`src/rtl/idct4_pipe_if.sv`:
```
// idct4_pipe_if: beat-in/beat-out handshake and data bundle for the 4-point IDCT pipe
interface idct4_pipe_if #(
  parameter int IN_W = 16,
  parameter int OUT_W = 16
);
  logic in_valid, in_ready, in_pass;
  logic signed [IN_W-1:0] s0, s1, s2, s3;
  logic out_valid, out_ready, out_sat;
  logic signed [OUT_W-1:0] d0, d1, d2, d3;
  modport master (
    output in_valid, in_pass, s0, s1, s2, s3, out_ready,
    input in_ready, out_valid, out_sat, d0, d1, d2, d3
  );
  modport slave (
    input in_valid, in_pass, s0, s1, s2, s3, out_ready,
    output in_ready, out_valid, out_sat, d0, d1, d2, d3
  );
endinterface

```
`src/rtl/idct4_pipe.sv`:
```
// idct4_pipe: 3-stage 4-point inverse-DCT butterfly with per-beat pass shift and saturation
module idct4_pipe #(
  parameter int IN_W = 16,
  parameter int OUT_W = 16,
  parameter int SHIFT0 = 7,
  parameter int SHIFT1 = 12
) (
  input logic clk,
  input logic reset,
  idct4_pipe_if.slave io
);
  localparam int ACC_W = IN_W + 9;
  localparam logic signed [ACC_W-1:0] C64 = ACC_W'(64);
  localparam logic signed [ACC_W-1:0] C83 = ACC_W'(83);
  localparam logic signed [ACC_W-1:0] C36 = ACC_W'(36);
  localparam logic signed [ACC_W-1:0] RND0 = ACC_W'(1) << (SHIFT0 - 1);
  localparam logic signed [ACC_W-1:0] RND1 = ACC_W'(1) << (SHIFT1 - 1);
  localparam logic signed [ACC_W-1:0] MAXV = ACC_W'((1 << (OUT_W - 1)) - 1);
  localparam logic signed [ACC_W-1:0] MINV = ~MAXV;

  logic en;
  logic v1, pass1, v2, pass2;
  logic signed [ACC_W-1:0] p0, p2, p1a, p1b, p3a, p3b;
  logic signed [ACC_W-1:0] e0, e1, o0, o1;
  logic signed [ACC_W-1:0] r [4];
  logic [OUT_W:0] q [4];

  assign en = !io.out_valid | io.out_ready;
  assign io.in_ready = en;

  function automatic logic [OUT_W:0] scale(input logic signed [ACC_W-1:0] x, input logic pass);
    logic signed [ACC_W-1:0] t;
    t = pass ? (x + RND1) >>> SHIFT1 : (x + RND0) >>> SHIFT0;
    return t > MAXV ? {1'b1, MAXV[OUT_W-1:0]} : t < MINV ? {1'b1, MINV[OUT_W-1:0]} : {1'b0, t[OUT_W-1:0]};
  endfunction

  // final butterfly, rounding shift and clipping for the beat in stage 2
  always_comb begin
    r[0] = e0 + o0;
    r[1] = e1 + o1;
    r[2] = e1 - o1;
    r[3] = e0 - o0;
    for (int k = 0; k < 4; k++) q[k] = scale(r[k], pass2);
  end

  // pipeline registers; every stage advances together under the global stall
  always_ff @(posedge clk) begin
    if (reset) begin
      v1 <= 1'b0;
      v2 <= 1'b0;
      io.out_valid <= 1'b0;
      io.out_sat <= 1'b0;
      io.d0 <= '0;
      io.d1 <= '0;
      io.d2 <= '0;
      io.d3 <= '0;
    end else if (en) begin
      v1 <= io.in_valid;
      pass1 <= io.in_pass;
      p0 <= C64 * ACC_W'(io.s0);
      p2 <= C64 * ACC_W'(io.s2);
      p1a <= C83 * ACC_W'(io.s1);
      p1b <= C36 * ACC_W'(io.s1);
      p3a <= C83 * ACC_W'(io.s3);
      p3b <= C36 * ACC_W'(io.s3);
      v2 <= v1;
      pass2 <= pass1;
      e0 <= p0 + p2;
      e1 <= p0 - p2;
      o0 <= p1a + p3b;
      o1 <= p1b - p3a;
      io.out_valid <= v2;
      io.d0 <= q[0][OUT_W-1:0];
      io.d1 <= q[1][OUT_W-1:0];
      io.d2 <= q[2][OUT_W-1:0];
      io.d3 <= q[3][OUT_W-1:0];
      io.out_sat <= v2 & (q[0][OUT_W] | q[1][OUT_W] | q[2][OUT_W] | q[3][OUT_W]);
    end
  end
endmodule
```
`src/flat_wrapper.sv`:
```
// flat-port wrapper written by rule: the top's interface ports become plain ports
module idct4_pipe_flat 
#(
  parameter int IN_W = 16,
  parameter int OUT_W = 16,
  parameter int SHIFT0 = 7,
  parameter int SHIFT1 = 12
)
  (clk, reset, io_in_valid, io_in_pass, io_s0, io_s1, io_s2, io_s3, io_out_ready, io_in_ready, io_out_valid, io_out_sat, io_d0, io_d1, io_d2, io_d3);
  idct4_pipe_if #(.IN_W(IN_W), .OUT_W(OUT_W)) io_i ();
  input logic clk;
  input logic reset;
  input wire logic [$bits(io_i.in_valid)-1:0] io_in_valid;
  input wire logic [$bits(io_i.in_pass)-1:0] io_in_pass;
  input wire logic [$bits(io_i.s0)-1:0] io_s0;
  input wire logic [$bits(io_i.s1)-1:0] io_s1;
  input wire logic [$bits(io_i.s2)-1:0] io_s2;
  input wire logic [$bits(io_i.s3)-1:0] io_s3;
  input wire logic [$bits(io_i.out_ready)-1:0] io_out_ready;
  output wire logic [$bits(io_i.in_ready)-1:0] io_in_ready;
  output wire logic [$bits(io_i.out_valid)-1:0] io_out_valid;
  output wire logic [$bits(io_i.out_sat)-1:0] io_out_sat;
  output wire logic [$bits(io_i.d0)-1:0] io_d0;
  output wire logic [$bits(io_i.d1)-1:0] io_d1;
  output wire logic [$bits(io_i.d2)-1:0] io_d2;
  output wire logic [$bits(io_i.d3)-1:0] io_d3;
  assign io_i.in_valid = io_in_valid;
  assign io_i.in_pass = io_in_pass;
  assign io_i.s0 = io_s0;
  assign io_i.s1 = io_s1;
  assign io_i.s2 = io_s2;
  assign io_i.s3 = io_s3;
  assign io_i.out_ready = io_out_ready;
  assign io_in_ready = io_i.in_ready;
  assign io_out_valid = io_i.out_valid;
  assign io_out_sat = io_i.out_sat;
  assign io_d0 = io_i.d0;
  assign io_d1 = io_i.d1;
  assign io_d2 = io_i.d2;
  assign io_d3 = io_i.d3;
  idct4_pipe #(.IN_W(IN_W), .OUT_W(OUT_W), .SHIFT0(SHIFT0), .SHIFT1(SHIFT1)) u_core (.clk(clk), .reset(reset), .io(io_i));
endmodule
```
`config.mk`:
```
export PLATFORM = ihp-sg13g2
export DESIGN_NAME = idct4_pipe_flat
export DESIGN_NICKNAME = d
export VERILOG_FILES = /design/src/rtl/idct4_pipe_if.sv /design/src/rtl/idct4_pipe.sv /design/src/flat_wrapper.sv
export SDC_FILE = /design/constraint.sdc
export NUM_CORES = 1
export LEC_CHECK = 0
export ABC_CLOCK_PERIOD_IN_PS = 2800
export BUFFER_PORTS_ARGS = -buffer_cell sg13g2_buf_2
export CAP_MARGIN = 5
export CORE_MARGIN = 25
export CORE_UTILIZATION = 45
export CTS_CLUSTER_DIAMETER = 80
export DETAILED_ROUTE_END_ITERATION = 6
export RECOVER_POWER = 50
export SLEW_MARGIN = 10
export SYNTH_ARGS = -nofsm -noshare
export SYNTH_HDL_FRONTEND = slang
export SYNTH_SLANG_ARGS = --single-unit
```
`constraint.sdc`:
```
create_clock -name clk -period 2.8 [get_ports clk]
set_clock_uncertainty 0.2 [all_clocks]
set_input_delay 0 -clock clk [delete_from_list [all_inputs] [get_ports clk]]
set_output_delay 0 -clock clk [all_outputs]
set_load 0.02 [all_outputs]
```
==> results of run 1 <==
==> stage by stage <==
step                      area (um2)  cells  util, %  total power [mW]
after floorplan                52800   4348        -              18.7
after global placement         53100   4468     47.6              21.8
after detailed placement       53100   4468     47.6              21.9
after CTS                      56600   4598     50.7              26.2
after global routing           57400   4656     51.4              28.7
final                          57400   4656     51.4              26.8
==> synthesized netlist by cell type <==
cell type | n | area [um2]
a21o_1 | 79 | 1000
a21o_2 | 3 | 43.5
a21oi_1 | 248 | 2250
a21oi_2 | 9 | 131
a221oi_1 | 125 | 1810
a22oi_1 | 57 | 618
and2_1 | 76 | 689
and3_1 | 23 | 292
and4_1 | 16 | 232
buf_1 | 364 | 2640
buf_16 | 3 | 136
buf_2 | 113 | 1030
buf_4 | 48 | 697
buf_8 | 22 | 519
dfrbpq_1 | 267 | 13100
inv_1 | 134 | 729
inv_2 | 3 | 21.8
mux2_1 | 58 | 1050
mux2_2 | 2 | 39.9
nand2_1 | 507 | 3680
nand2_2 | 1 | 10.9
nand2b_1 | 101 | 916
nand2b_2 | 2 | 29.0
nand3_1 | 105 | 953
nand3b_1 | 19 | 241
nand4_1 | 43 | 468
nor2_1 | 330 | 2400
nor2_2 | 3 | 32.7
nor2b_1 | 79 | 717
nor2b_2 | 2 | 25.4
nor3_1 | 94 | 853
nor3_2 | 4 | 65.3
nor4_1 | 38 | 414
nor4_2 | 7 | 152
o21ai_1 | 474 | 4300
or2_1 | 70 | 635
or3_1 | 29 | 368
or4_1 | 20 | 290
tiehi | 1 | 7.26
xnor2_1 | 392 | 5690
xor2_1 | 111 | 1610
==> layer usage <==
| layer | vias to the layer above | track usage, % |
|---|---|---|
| Metal1 | 14700 | - |
| Metal3 | 650 | 16.2 |
| Metal2 | 12600 | 21.6 |
| Metal5 | - | 0.0251 |
| Metal4 | 10 | 0.0620 |
==> power groups by stage <==
stage | sequential (mW) | combinational (mW) | clock (mW)
6_report | 7.72 | 15.0 | 4.07
5_1_grt | 7.86 | 16.6 | 4.25
4_1_cts | 7.73 | 14.4 | 4.10
3_5_place_dp | 7.76 | 14.1 | 0
3_3_place_gp | 7.74 | 14.0 | 0
2_1_floorplan | 7.24 | 11.4 | 0
==> cells in the final DEF, fill, tap and decap left out, drive strengths merged, types with 29 or more instances in the layout <==
cell | synthesis | final
and2 | 76 | 76
xnor2 | 392 | 392
or2 | 70 | 70
xor2 | 111 | 111
dfrbpq | 267 | 267
tiehi | 1 | 267
nand3 | 105 | 105
or3 | 29 | 29
buf | 550 | 804
mux2 | 60 | 60
nor2 | 333 | 333
nand2 | 508 | 508
nand4 | 43 | 43
nor4 | 45 | 45
o21ai | 474 | 474
a21o | 82 | 82
dlygate4sd3 | 0 | 51
nor2b | 81 | 81
inv | 137 | 140
nor3 | 98 | 98
a22oi | 57 | 57
nand2b | 103 | 103
a221oi | 125 | 125
a21oi | 257 | 257
==> repair_timing <==
| item | CTS | global route |
|---|---|---|
| endpoints found under the hold margin | 74 | 0 |
| resized for setup | 14 | 111 |
| hold buffers | 51 | 0 |
| setup buffers | 22 | 63 |
| endpoints found under the setup margin | 47 | 86 |
| pin swaps | 29 | 133 |
==> state kept, by name (all words and copies together), names as in the netlist, 16 cells and up <==
signal,flops
u_core.io.d0,16
u_core.p0,16
u_core.io.d2,16
u_core.io.d3,16
u_core.p3a,22
u_core.p1b,19
u_core.e0,17
u_core.p1a,22
u_core.io.d1,16
u_core.p3b,19
u_core.o1,25
u_core.p2,16
u_core.o0,25
u_core.e1,16
==> logic make-up after synthesis <==
kind of cell           Yosys count  synth area share [%]
other                            1                0.0143
multiplexers                    60                  2.15
flip-flops                     267                  25.7
AO/OA/AOI/OAI                  995                  20.0
AND/OR/NAND/NOR               1569                  26.5
buffers and inverters          687                  11.3
XOR/XNOR                       503                  14.4
==> worst max-delay path: cells and delay by family, from the launching register on <==
| family | cells | cell delay, ns |
|---|---|---|
| simple gates | 5 | 0.94 |
| xor+xnor | 1 | 0.20 |
| buf+inv | 1 | 0.10 |
| flops | 1 | 0.17 |
| compound gates | 8 | 1.19 |
==> worst max-delay path by stage <==
stage,start,to,slack (ns),cells past startpoint
after floorplan,u_core.o1[2]$_DFFE_PP_,u_core.io.d2[10]$_SDFFE_PP0P_,-0.008,22
after global placement,u_core.o1[2]$_DFFE_PP_,u_core.io.d2[0]$_SDFFE_PP0P_,-0.06,16
after detailed placement,u_core.o0[5]$_DFFE_PP_,u_core.io.d3[9]$_SDFFE_PP0P_,-0.13,14
after CTS,u_core.o0[4]$_DFFE_PP_,u_core.io.d3[9]$_SDFFE_PP0P_,-0.01,14
after global routing,u_core.o1[4]$_DFFE_PP_,u_core.io.d2[2]$_SDFFE_PP0P_,-0.27,17
final,u_core.o0[4]$_DFFE_PP_,u_core.io.d3[2]$_SDFFE_PP0P_,-0.13,15
==> cell type report <==
class | instances | area, um2
clock inverter | 3 | 16.3
inverter | 137 | 751
multi-input combinational | 3127 | 32400
timing repair buffer | 801 | 6770
clock buffer | 54 | 2450
sequential | 267 | 13100
tie | 267 | 1940
fill | 6794 | 54200
==> impl_results.md, run 1 <==
* Status: finished, violations left
* Violated checks: setup timing
* Metal4 wire length at roughly 4000 um
* Crit-path slowest cell: or4_1
* First-pass DRT Iterations at 7
* Gate Count Post-Synth at 4082
* Pins over their fanout limit at 0
* Final hold vios at 0
* Die X at 386 um
* Clock share of power at 15.2%
* Hold/Removal Path Class: primary input to register
* H-tree depth at 3
* Fin crit share at 105%
* Avg Vias per Cell at 5.99
* Initial DRC Count at approximately 1700
* Dpl ws at -0.130 ns
* GRT Overall Usage at a little under a tenth
* Setup crit start kind: register
* Slew HR at ~84%
* Worst hold path depth at 5
* Comb pwr share at between 50% and 60%
* Ports at 136
* Max VDD drop at 12900 uV
* Vias at 27900
* Fin crit period at 2.93 ns
* CP Capture Type: register
* Buffers added on ports at ~140
* # DRC at 0
* Count of final setup violators at 41
* Final ANT Viol Nets at 0
* Dpl hpwl at 91400 um
* Detailed-route wire length per cell at 23.8 um
* RSZ-0062 raised after global routing: yes
* CTS clock-pin slew for the worst setup and hold paths at approximately 0.020 ns
* Leak at 3640 nW
* YS warnings at 1
* Antenna violations before repair at 0
* Die area at 149000 um2
* Setup ws final at -0.128 ns
* Clock Latency Late Sink at 0.28 ns
* Core box area at 112000 um2
* Mapped Area at 50900 um2
* Die height at 386 um
* Max stage delay on crit path at approximately 0.26 ns
* Tap cells at 0
* DR WL Metal3 at a little over 50000 um
* Wl on Metal2 at 54900 um
* Initial core utilization at a little under half
* CP required at 2.74 ns
* Total CTS buffers at 46
* Fin Setup TNS at -1.73 ns
* Net switching power figure at around 11 mW
* Final WL at 111000 um
* Clk sinks at 267
* Final nets at 4716
* Vias in the first global route at roughly 27000
* Endpoint, Worst Hold: u_core.p3b[9]$_DFFE_PP_
* Max-slew violation count at 0
* Area grow syn2layout at 12.8%
* CTS Buffer Depth at 3
* Number of diodes at 0
* Reg-to-Reg End: u_core.io.d3[2]$_SDFFE_PP0P_
* Crit Path Class: register to register
* Sequential element share of the synthesized area at 25.7%
* CTS tree: done
* Arr. time, crit path at 2.86 ns
* Pin count of the biggest net entering global routing at 9
* Int Power at around 16 mW
* Gpl congestion at 0.523
* Max-cap violations at 0
* Hold WS at 0.0392 ns
* Grt total ovfl at 0
* Row cnt at just under 90
* Global-route wire length before repair at roughly 170000 um
* Worst R2R Path Depth at 15
* Netlist cell types at just over 40
* Cell Pwr Density at 467 nW/um2
* Buffer type at the clock tree root: buf_16
* Worst slew pin tran at 0.406 ns
* Worst Min Path Start: io_s3[4]
* CP Cell Sequence: or4_1 > a22oi_1 > a21o_1 > buf_1 > nand4_1 > a21oi_1 > o21ai_1 > xnor2_1 > nand4_1 > a21o_1 > o21ai_1 > nand4_1 > nand3_1 > o21ai_1 > a221oi_1
* Avg Inst Size Synth at 12.5 um2
* Switching Fraction at 40.6%
* RR Startpoint: u_core.o0[4]$_DFFE_PP_
* Synthesis-stage register bit count at 267
* Fmax at 342 MHz
* Share of cells above drive strength 1 at 6.92%
* Highest routed layer: Metal5
* Reg-to-reg slack, setup at -0.13 ns
* Sequential share of power at between 20% and 30%
* Crit-path max FO at 4
Note: power is estimated with default switching activity, not from simulation.
==> run 2: changes to the inputs <==
ABC_CLOCK_PERIOD_IN_PS = 3600   (was 2800)
clock period = 3.6 ns   (was 2.8 ns; I/O delays follow)
==> impl_results.md, run 2 (synthesis results as in run 1) <==
* Fin Setup TNS at 0 ns
* Row cnt at 88
* Worst R2R Path Depth at 16
* Clock share of power at 15.9%
* Reg-to-reg slack, setup at 0.26 ns
* Setup crit start kind: register
* WP depth at 16
* Die area at between 100000 and 150000 um2
* CTS Buffer Depth at 3
* Ports at around 140
* Buffers added on ports at 135
* Buffer type at the clock tree root: buf_16
* CP delay by family, top: compound AO/OA/AOI/OAI gates
* Crit Path Class: register to register
* Worst hold path depth at 3
* Status: completed
* Final ANT Viol Nets at 0
* Dpl hpwl at 89200 um
* Area grow syn2layout at 6.35%
* Share of cells above drive strength 1 at roughly 3.9%
* # DRC at 0
* Fmax at 300 MHz
* Vias at about 27000
* Wl on Metal2 at about 54000 um
* Endpoint, Worst Hold: u_core.v1$_SDFFE_PP0P_
* Dpl ws at 0.135 ns
* Crit-path max FO at 8
* Switching Fraction at 41.5%
* Total CTS buffers at 46
* Count of final setup violators at 0
* Die height at roughly 390 um
* Grt total ovfl at 0
* Net switching power figure at 8.06 mW
* RSZ-0062 raised after global routing: no
* Worst Min Path Start: reset
* Biggest regs: u_core.o0 x25, u_core.o1 x25
* Post-layout util at 48.5%
* CP required at 3.56 ns
* RR Startpoint: u_core.e0[6]$_DFFE_PP_
* First-pass DRT Iterations at 5
* Clk sinks at 267
* Reg-to-Reg End: u_core.io.d3[9]$_SDFFE_PP0P_
* Metal4 wire length at 3270 um
* Slew HR at 75.3%
* Tap cells at 0
* Crit-path slowest cell: or4_1
* Vias in the first global route at 26000
* Register cell area after layout at 13100 um2
* GRT Overall Usage at a little under a tenth
* CTS tree: done
* Die X at 386 um
* Most common cell after layout, fill and taps aside: nand2_1
* Number of diodes at 0
* H-tree depth at 3
* Pin count of the biggest net entering global routing at 9
* Max stage delay on crit path at 0.31 ns
* Initial core utilization at 45.6%
* Multi-input logic area at 32000 um2
* CP Capture Type: register
* Antenna violations before repair at 0
* Initial DRC Count at 1512
* CP Cell Sequence: buf_1 > nand2b_2 > a22oi_1 > a221oi_1 > or4_1 > nand4_1 > nand3_1 > a221oi_1 > nand4_1 > a21o_1 > o21ai_1 > a21oi_1 > nor3_2 > buf_1 > a22oi_1 > a21oi_1
* Avg Vias per Cell at 6.17
* Buf/Inv on CP at 2
* Fin crit period at about 3.3 ns
* Commonest non-fill, non-tap cells in the layout: nand2_1, o21ai_1, xnor2_1
* Final hold vios at 0
* Sequential share of power at 30.9%
* Cell Pwr Density at 359 nW/um2
* Core box area at 112000 um2
* Final WL at 108000 um
* Final nets at 4369
* Global-route wire length before repair at 167000 um
* Max-cap violations at 0
* Final-layout fill cell count at 6888
* Clock Latency Late Sink at 0.28 ns
* Setup ws final at between 0.2 and 0.3 ns
* Max VDD drop at 13100 uV
* Arr. time, crit path at around 3.3 ns
* Pins over their fanout limit at 0
* Gpl congestion at 0.518
* Hold/Removal Path Class: primary input to register
* CTS clock-pin slew for the worst setup and hold paths at 0.02 ns
* Leak at 3820 nW
* Max-slew violation count at 0
* Worst slew pin tran at 0.620 ns
* Detailed-route wire length per cell at 25.0 um
* DR WL Metal3 at slightly above 50000 um
* Int Power at about 11 mW
* Fin crit share at 92.7%
* Comb pwr share at a little over half
## run 2: worst max-delay path by stage
stage | from | endpoint | slack [ns]
after detailed placement | u_core.o1[5]$_DFFE_PP_ | u_core.io.d2[0]$_SDFFE_PP0P_ | 0.14
after global placement | u_core.o1[5]$_DFFE_PP_ | u_core.io.d2[0]$_SDFFE_PP0P_ | 0.23
after CTS | u_core.o1[5]$_DFFE_PP_ | u_core.io.d2[0]$_SDFFE_PP0P_ | 0.14
after floorplan | u_core.o1[5]$_DFFE_PP_ | u_core.io.d2[10]$_SDFFE_PP0P_ | 0.74
after global routing | u_core.e0[6]$_DFFE_PP_ | u_core.io.d3[14]$_SDFFE_PP0P_ | 0.04
final | u_core.e0[6]$_DFFE_PP_ | u_core.io.d3[9]$_SDFFE_PP0P_ | 0.26
## run 2: layout make-up
cell class / count / area share (%)
inverter: 137 / 1.39
sequential: 267 / 24.2
timing repair buffer: 454 / 7.23
clock buffer: 52 / 4.32
multi-input combinational: 3127 / 59.2
clock inverter: 6 / 0.0905
tie: 267 / 3.58
## run 2: power groups by stage
stage | registers, mW | logic [mW] | clock network (mW)
6_report | 6.02 | 10.3 | 3.09
5_1_grt | 6.15 | 11.4 | 3.23
4_1_cts | 6.04 | 10.3 | 3.11
3_5_place_dp | 6.07 | 10.2 | 0
3_3_place_gp | 6.05 | 10.2 | 0
2_1_floorplan | 5.63 | 8.89 | 0
## run 2: layer usage
metal	global-route usage, %	part of all wire [%]	vias to the layer above
Metal5	0	0.031	-
Metal4	0.110	3.0	4
Metal3	15.8	47	553
Metal2	21.3	50	12000
Metal1	-	-	14000
## run 2: metrics by stage
| step | cell area [um2] | hold WS [ns] | std cells | power, mW |
|---|---|---|---|---|
| after floorplan | 52800 | -0.104 | 4348 | 14.5 |
| after global placement | 50900 | -0.0335 | 4192 | 16.2 |
| after detailed placement | 50900 | -0.0326 | 4192 | 16.3 |
| after CTS | 54200 | 0.00284 | 4303 | 19.4 |
| after global routing | 54100 | 0.0141 | 4310 | 20.8 |
| final | 54100 | 0.0561 | 4310 | 19.4 |
## run 2: worst min-delay path: cells and delay by family
family                 cells  cell delay [ns]
AOI/OAI and AO/OA          1             0.05
buffers and inverters      2             0.45
## run 2: repair_timing
item	CTS	global route
endpoints found under the setup margin	0	15
endpoints found under the hold margin	67	0
gates resized for setup	0	2
setup buffers	0	7
hold buffers	53	0
==> run 3: changes to the inputs <==
CTS_BUF_LIST = sg13g2_buf_4   (was unset)
==> impl_results.md, run 3 (synthesis results as in run 1) <==
* CTS tree: done
* Tap cells at 0
* Buffer type at the clock tree root: buf_4
* Avg Vias per Cell at 6.12
* Reg-to-Reg End: u_core.io.d3[9]$_SDFFE_PP0P_
* Cell Count, Final, Fillers Out at 4380
* Die area at around 150000 um2
* Max-cap violations at 0
* Final ANT Viol Nets at 0
* Worst hold path depth at 6
* Vias in the first global route at roughly 26000
* Max VDD drop at 8500 uV
* Final Total Pwr at between 15 and 20 mW
* Arr. time, crit path at 3.55 ns
* CP Capture Type: register
* H-tree depth at 3
* Count of final setup violators at 0
* Gpl congestion at slightly above 0.5
* Initial core utilization at a little under half
* Crit path from: io_s3[3]
* Status: completed
* Multi-input logic area at 32000 um2
* Area grow syn2layout at 5.46%
* Crit-path max FO at 8
* RSZ-0062 raised after global routing: no
* Biggest regs: u_core.o0 x25, u_core.o1 x25
* CTS clock-pin slew for the worst setup and hold paths at 0.06 ns
* Total CTS buffers at 46
* Leak at 3820 nW
* Slew HR at 75.6%
* CTS Buffer Depth at 3
* Number of diodes at 0
* Commonest non-fill, non-tap cells in the layout: nand2_1, o21ai_1, xnor2_1
* Global-route wire length before repair at 168000 um
* Share of cells above drive strength 1 at 3.74%
* Detailed-route wire length per cell at roughly 25 um
* Final-layout fill cell count at 6935
* Wl on Metal2 at 53700 um
* Pin count of the biggest net entering global routing at 9
* Die X at 386 um
* Crit Path Class: primary input to register
* Worst slew pin tran at 0.613 ns
* RR Startpoint: u_core.e0[6]$_DFFE_PP_
* CP required at around 3.7 ns
* Endpoint, Worst Hold: u_core.p1b[12]$_DFFE_PP_
* Most common cell after layout, fill and taps aside: nand2_1
* Grt total ovfl at 0
* Vias at between 20000 and 30000
* Final hold vios at 0
* Final nets at about 4400
* Antenna violations before repair at 1
* Core box area at around 110000 um2
* Register cell area after layout at 13100 um2
* Cell Pwr Density at 329 nW/um2
* Metal4 wire length at 3800 um
* Dpl hpwl at 89200 um
* Inst Count DP at 4192
* Clk sinks at 267
* GRT Overall Usage at a little under a tenth
* Die height at 386 um
* Max-slew violation count at 0
* Buffers added on ports at 135
* Fin Setup TNS at 0 ns
* Pins over their fanout limit at 0
* Fin crit period at 3.44 ns
* Hold WS at between 0.07 and 0.08 ns
* Row cnt at 88
* Clock Latency Late Sink at 0.43 ns
* Worst R2R Path Depth at 16
* Setup crit start kind: primary input
* # DRC at 0
* First-pass DRT Iterations at 5
* Worst Min Path Start: io_s1[10]
* Initial DRC Count at 1545
* Ports at 136
* Final WL at 108000 um
* Fmax at around 290 MHz
* Reg-to-reg slack, setup at 0.28 ns
* DR WL Metal3 at 50900 um
* Fin crit share at 95.5%
* Hold/Removal Path Class: primary input to register
## run 3: area by class of cell
class                      count  share of cell area (%)
multi-input combinational   3127                    59.7
sequential                   267                    24.4
timing repair buffer         524                    9.41
tie                          267                    3.61
inverter                     137                    1.40
clock buffer                  49                    1.33
clock inverter                 9                   0.166
## run 3: worst max path at each step
stage | slack, ns | cells after the start | to
global placement | 0.23 | 15 | u_core.io.d2[0]$_SDFFE_PP0P_
detailed placement | 0.14 | 15 | u_core.io.d2[0]$_SDFFE_PP0P_
floorplan | 0.74 | 22 | u_core.io.d2[10]$_SDFFE_PP0P_
finish | 0.16 | 19 | u_core.p3b[20]$_DFFE_PP_
CTS | 0.14 | 15 | u_core.io.d2[0]$_SDFFE_PP0P_
global route | 0.02 | 16 | u_core.io.d3[7]$_SDFFE_PP0P_
## run 3: layer usage
metal | track usage (%) | vias to the layer above | part of all wire, %
Metal2 | 21.4 | 12100 | 49
Metal1 | - | 14100 | -
Metal5 | 0 | - | 0.034
Metal4 | 0.237 | 4 | 3.5
Metal3 | 15.9 | 557 | 47
## run 3: metrics by stage
| step | cell area, um2 | worst slack (ns) | util [%] |
|---|---|---|---|
| finish | 53700 | 0.161 | 48.1 |
| global route | 53700 | 0.0209 | 48.1 |
| CTS | 53700 | 0.135 | 48.1 |
| detailed placement | 50900 | 0.135 | 45.6 |
| global placement | 50900 | 0.227 | 45.6 |
| floorplan | 52800 | 0.744 | - |
## run 3: report_power, final
| part | internal [mW] | switching, mW |
|---|---|---|
| registers | 5.27 | 0.719 |
| clock network | 0.524 | 0.734 |
| logic | 4.05 | 6.35 |
| total | 9.84 | 7.80 |
## run 3: critical path, cell delays in order
cell           delay (ns)
dlygate4sd3_1        0.36
buf_2                0.09
buf_1                0.14
nand3_1              0.07
dlygate4sd3_1        0.37
o21ai_1              0.07
or2_1                0.15
a221oi_1             0.21
nor3_1               0.10
or3_1                0.19
a221oi_1             0.26
nor4_1               0.11
nor3_1               0.25
buf_1                0.18
o21ai_1              0.08
a21oi_1              0.08
dlygate4sd3_1        0.38
o21ai_1              0.06
dlygate4sd3_1        0.38
## run 3: repair_timing
action,CTS,global route
hold endpoints to repair,127,0
gates resized for setup,0,2
hold buffers,123,0
setup buffers,0,7
setup endpoints to repair,0,15
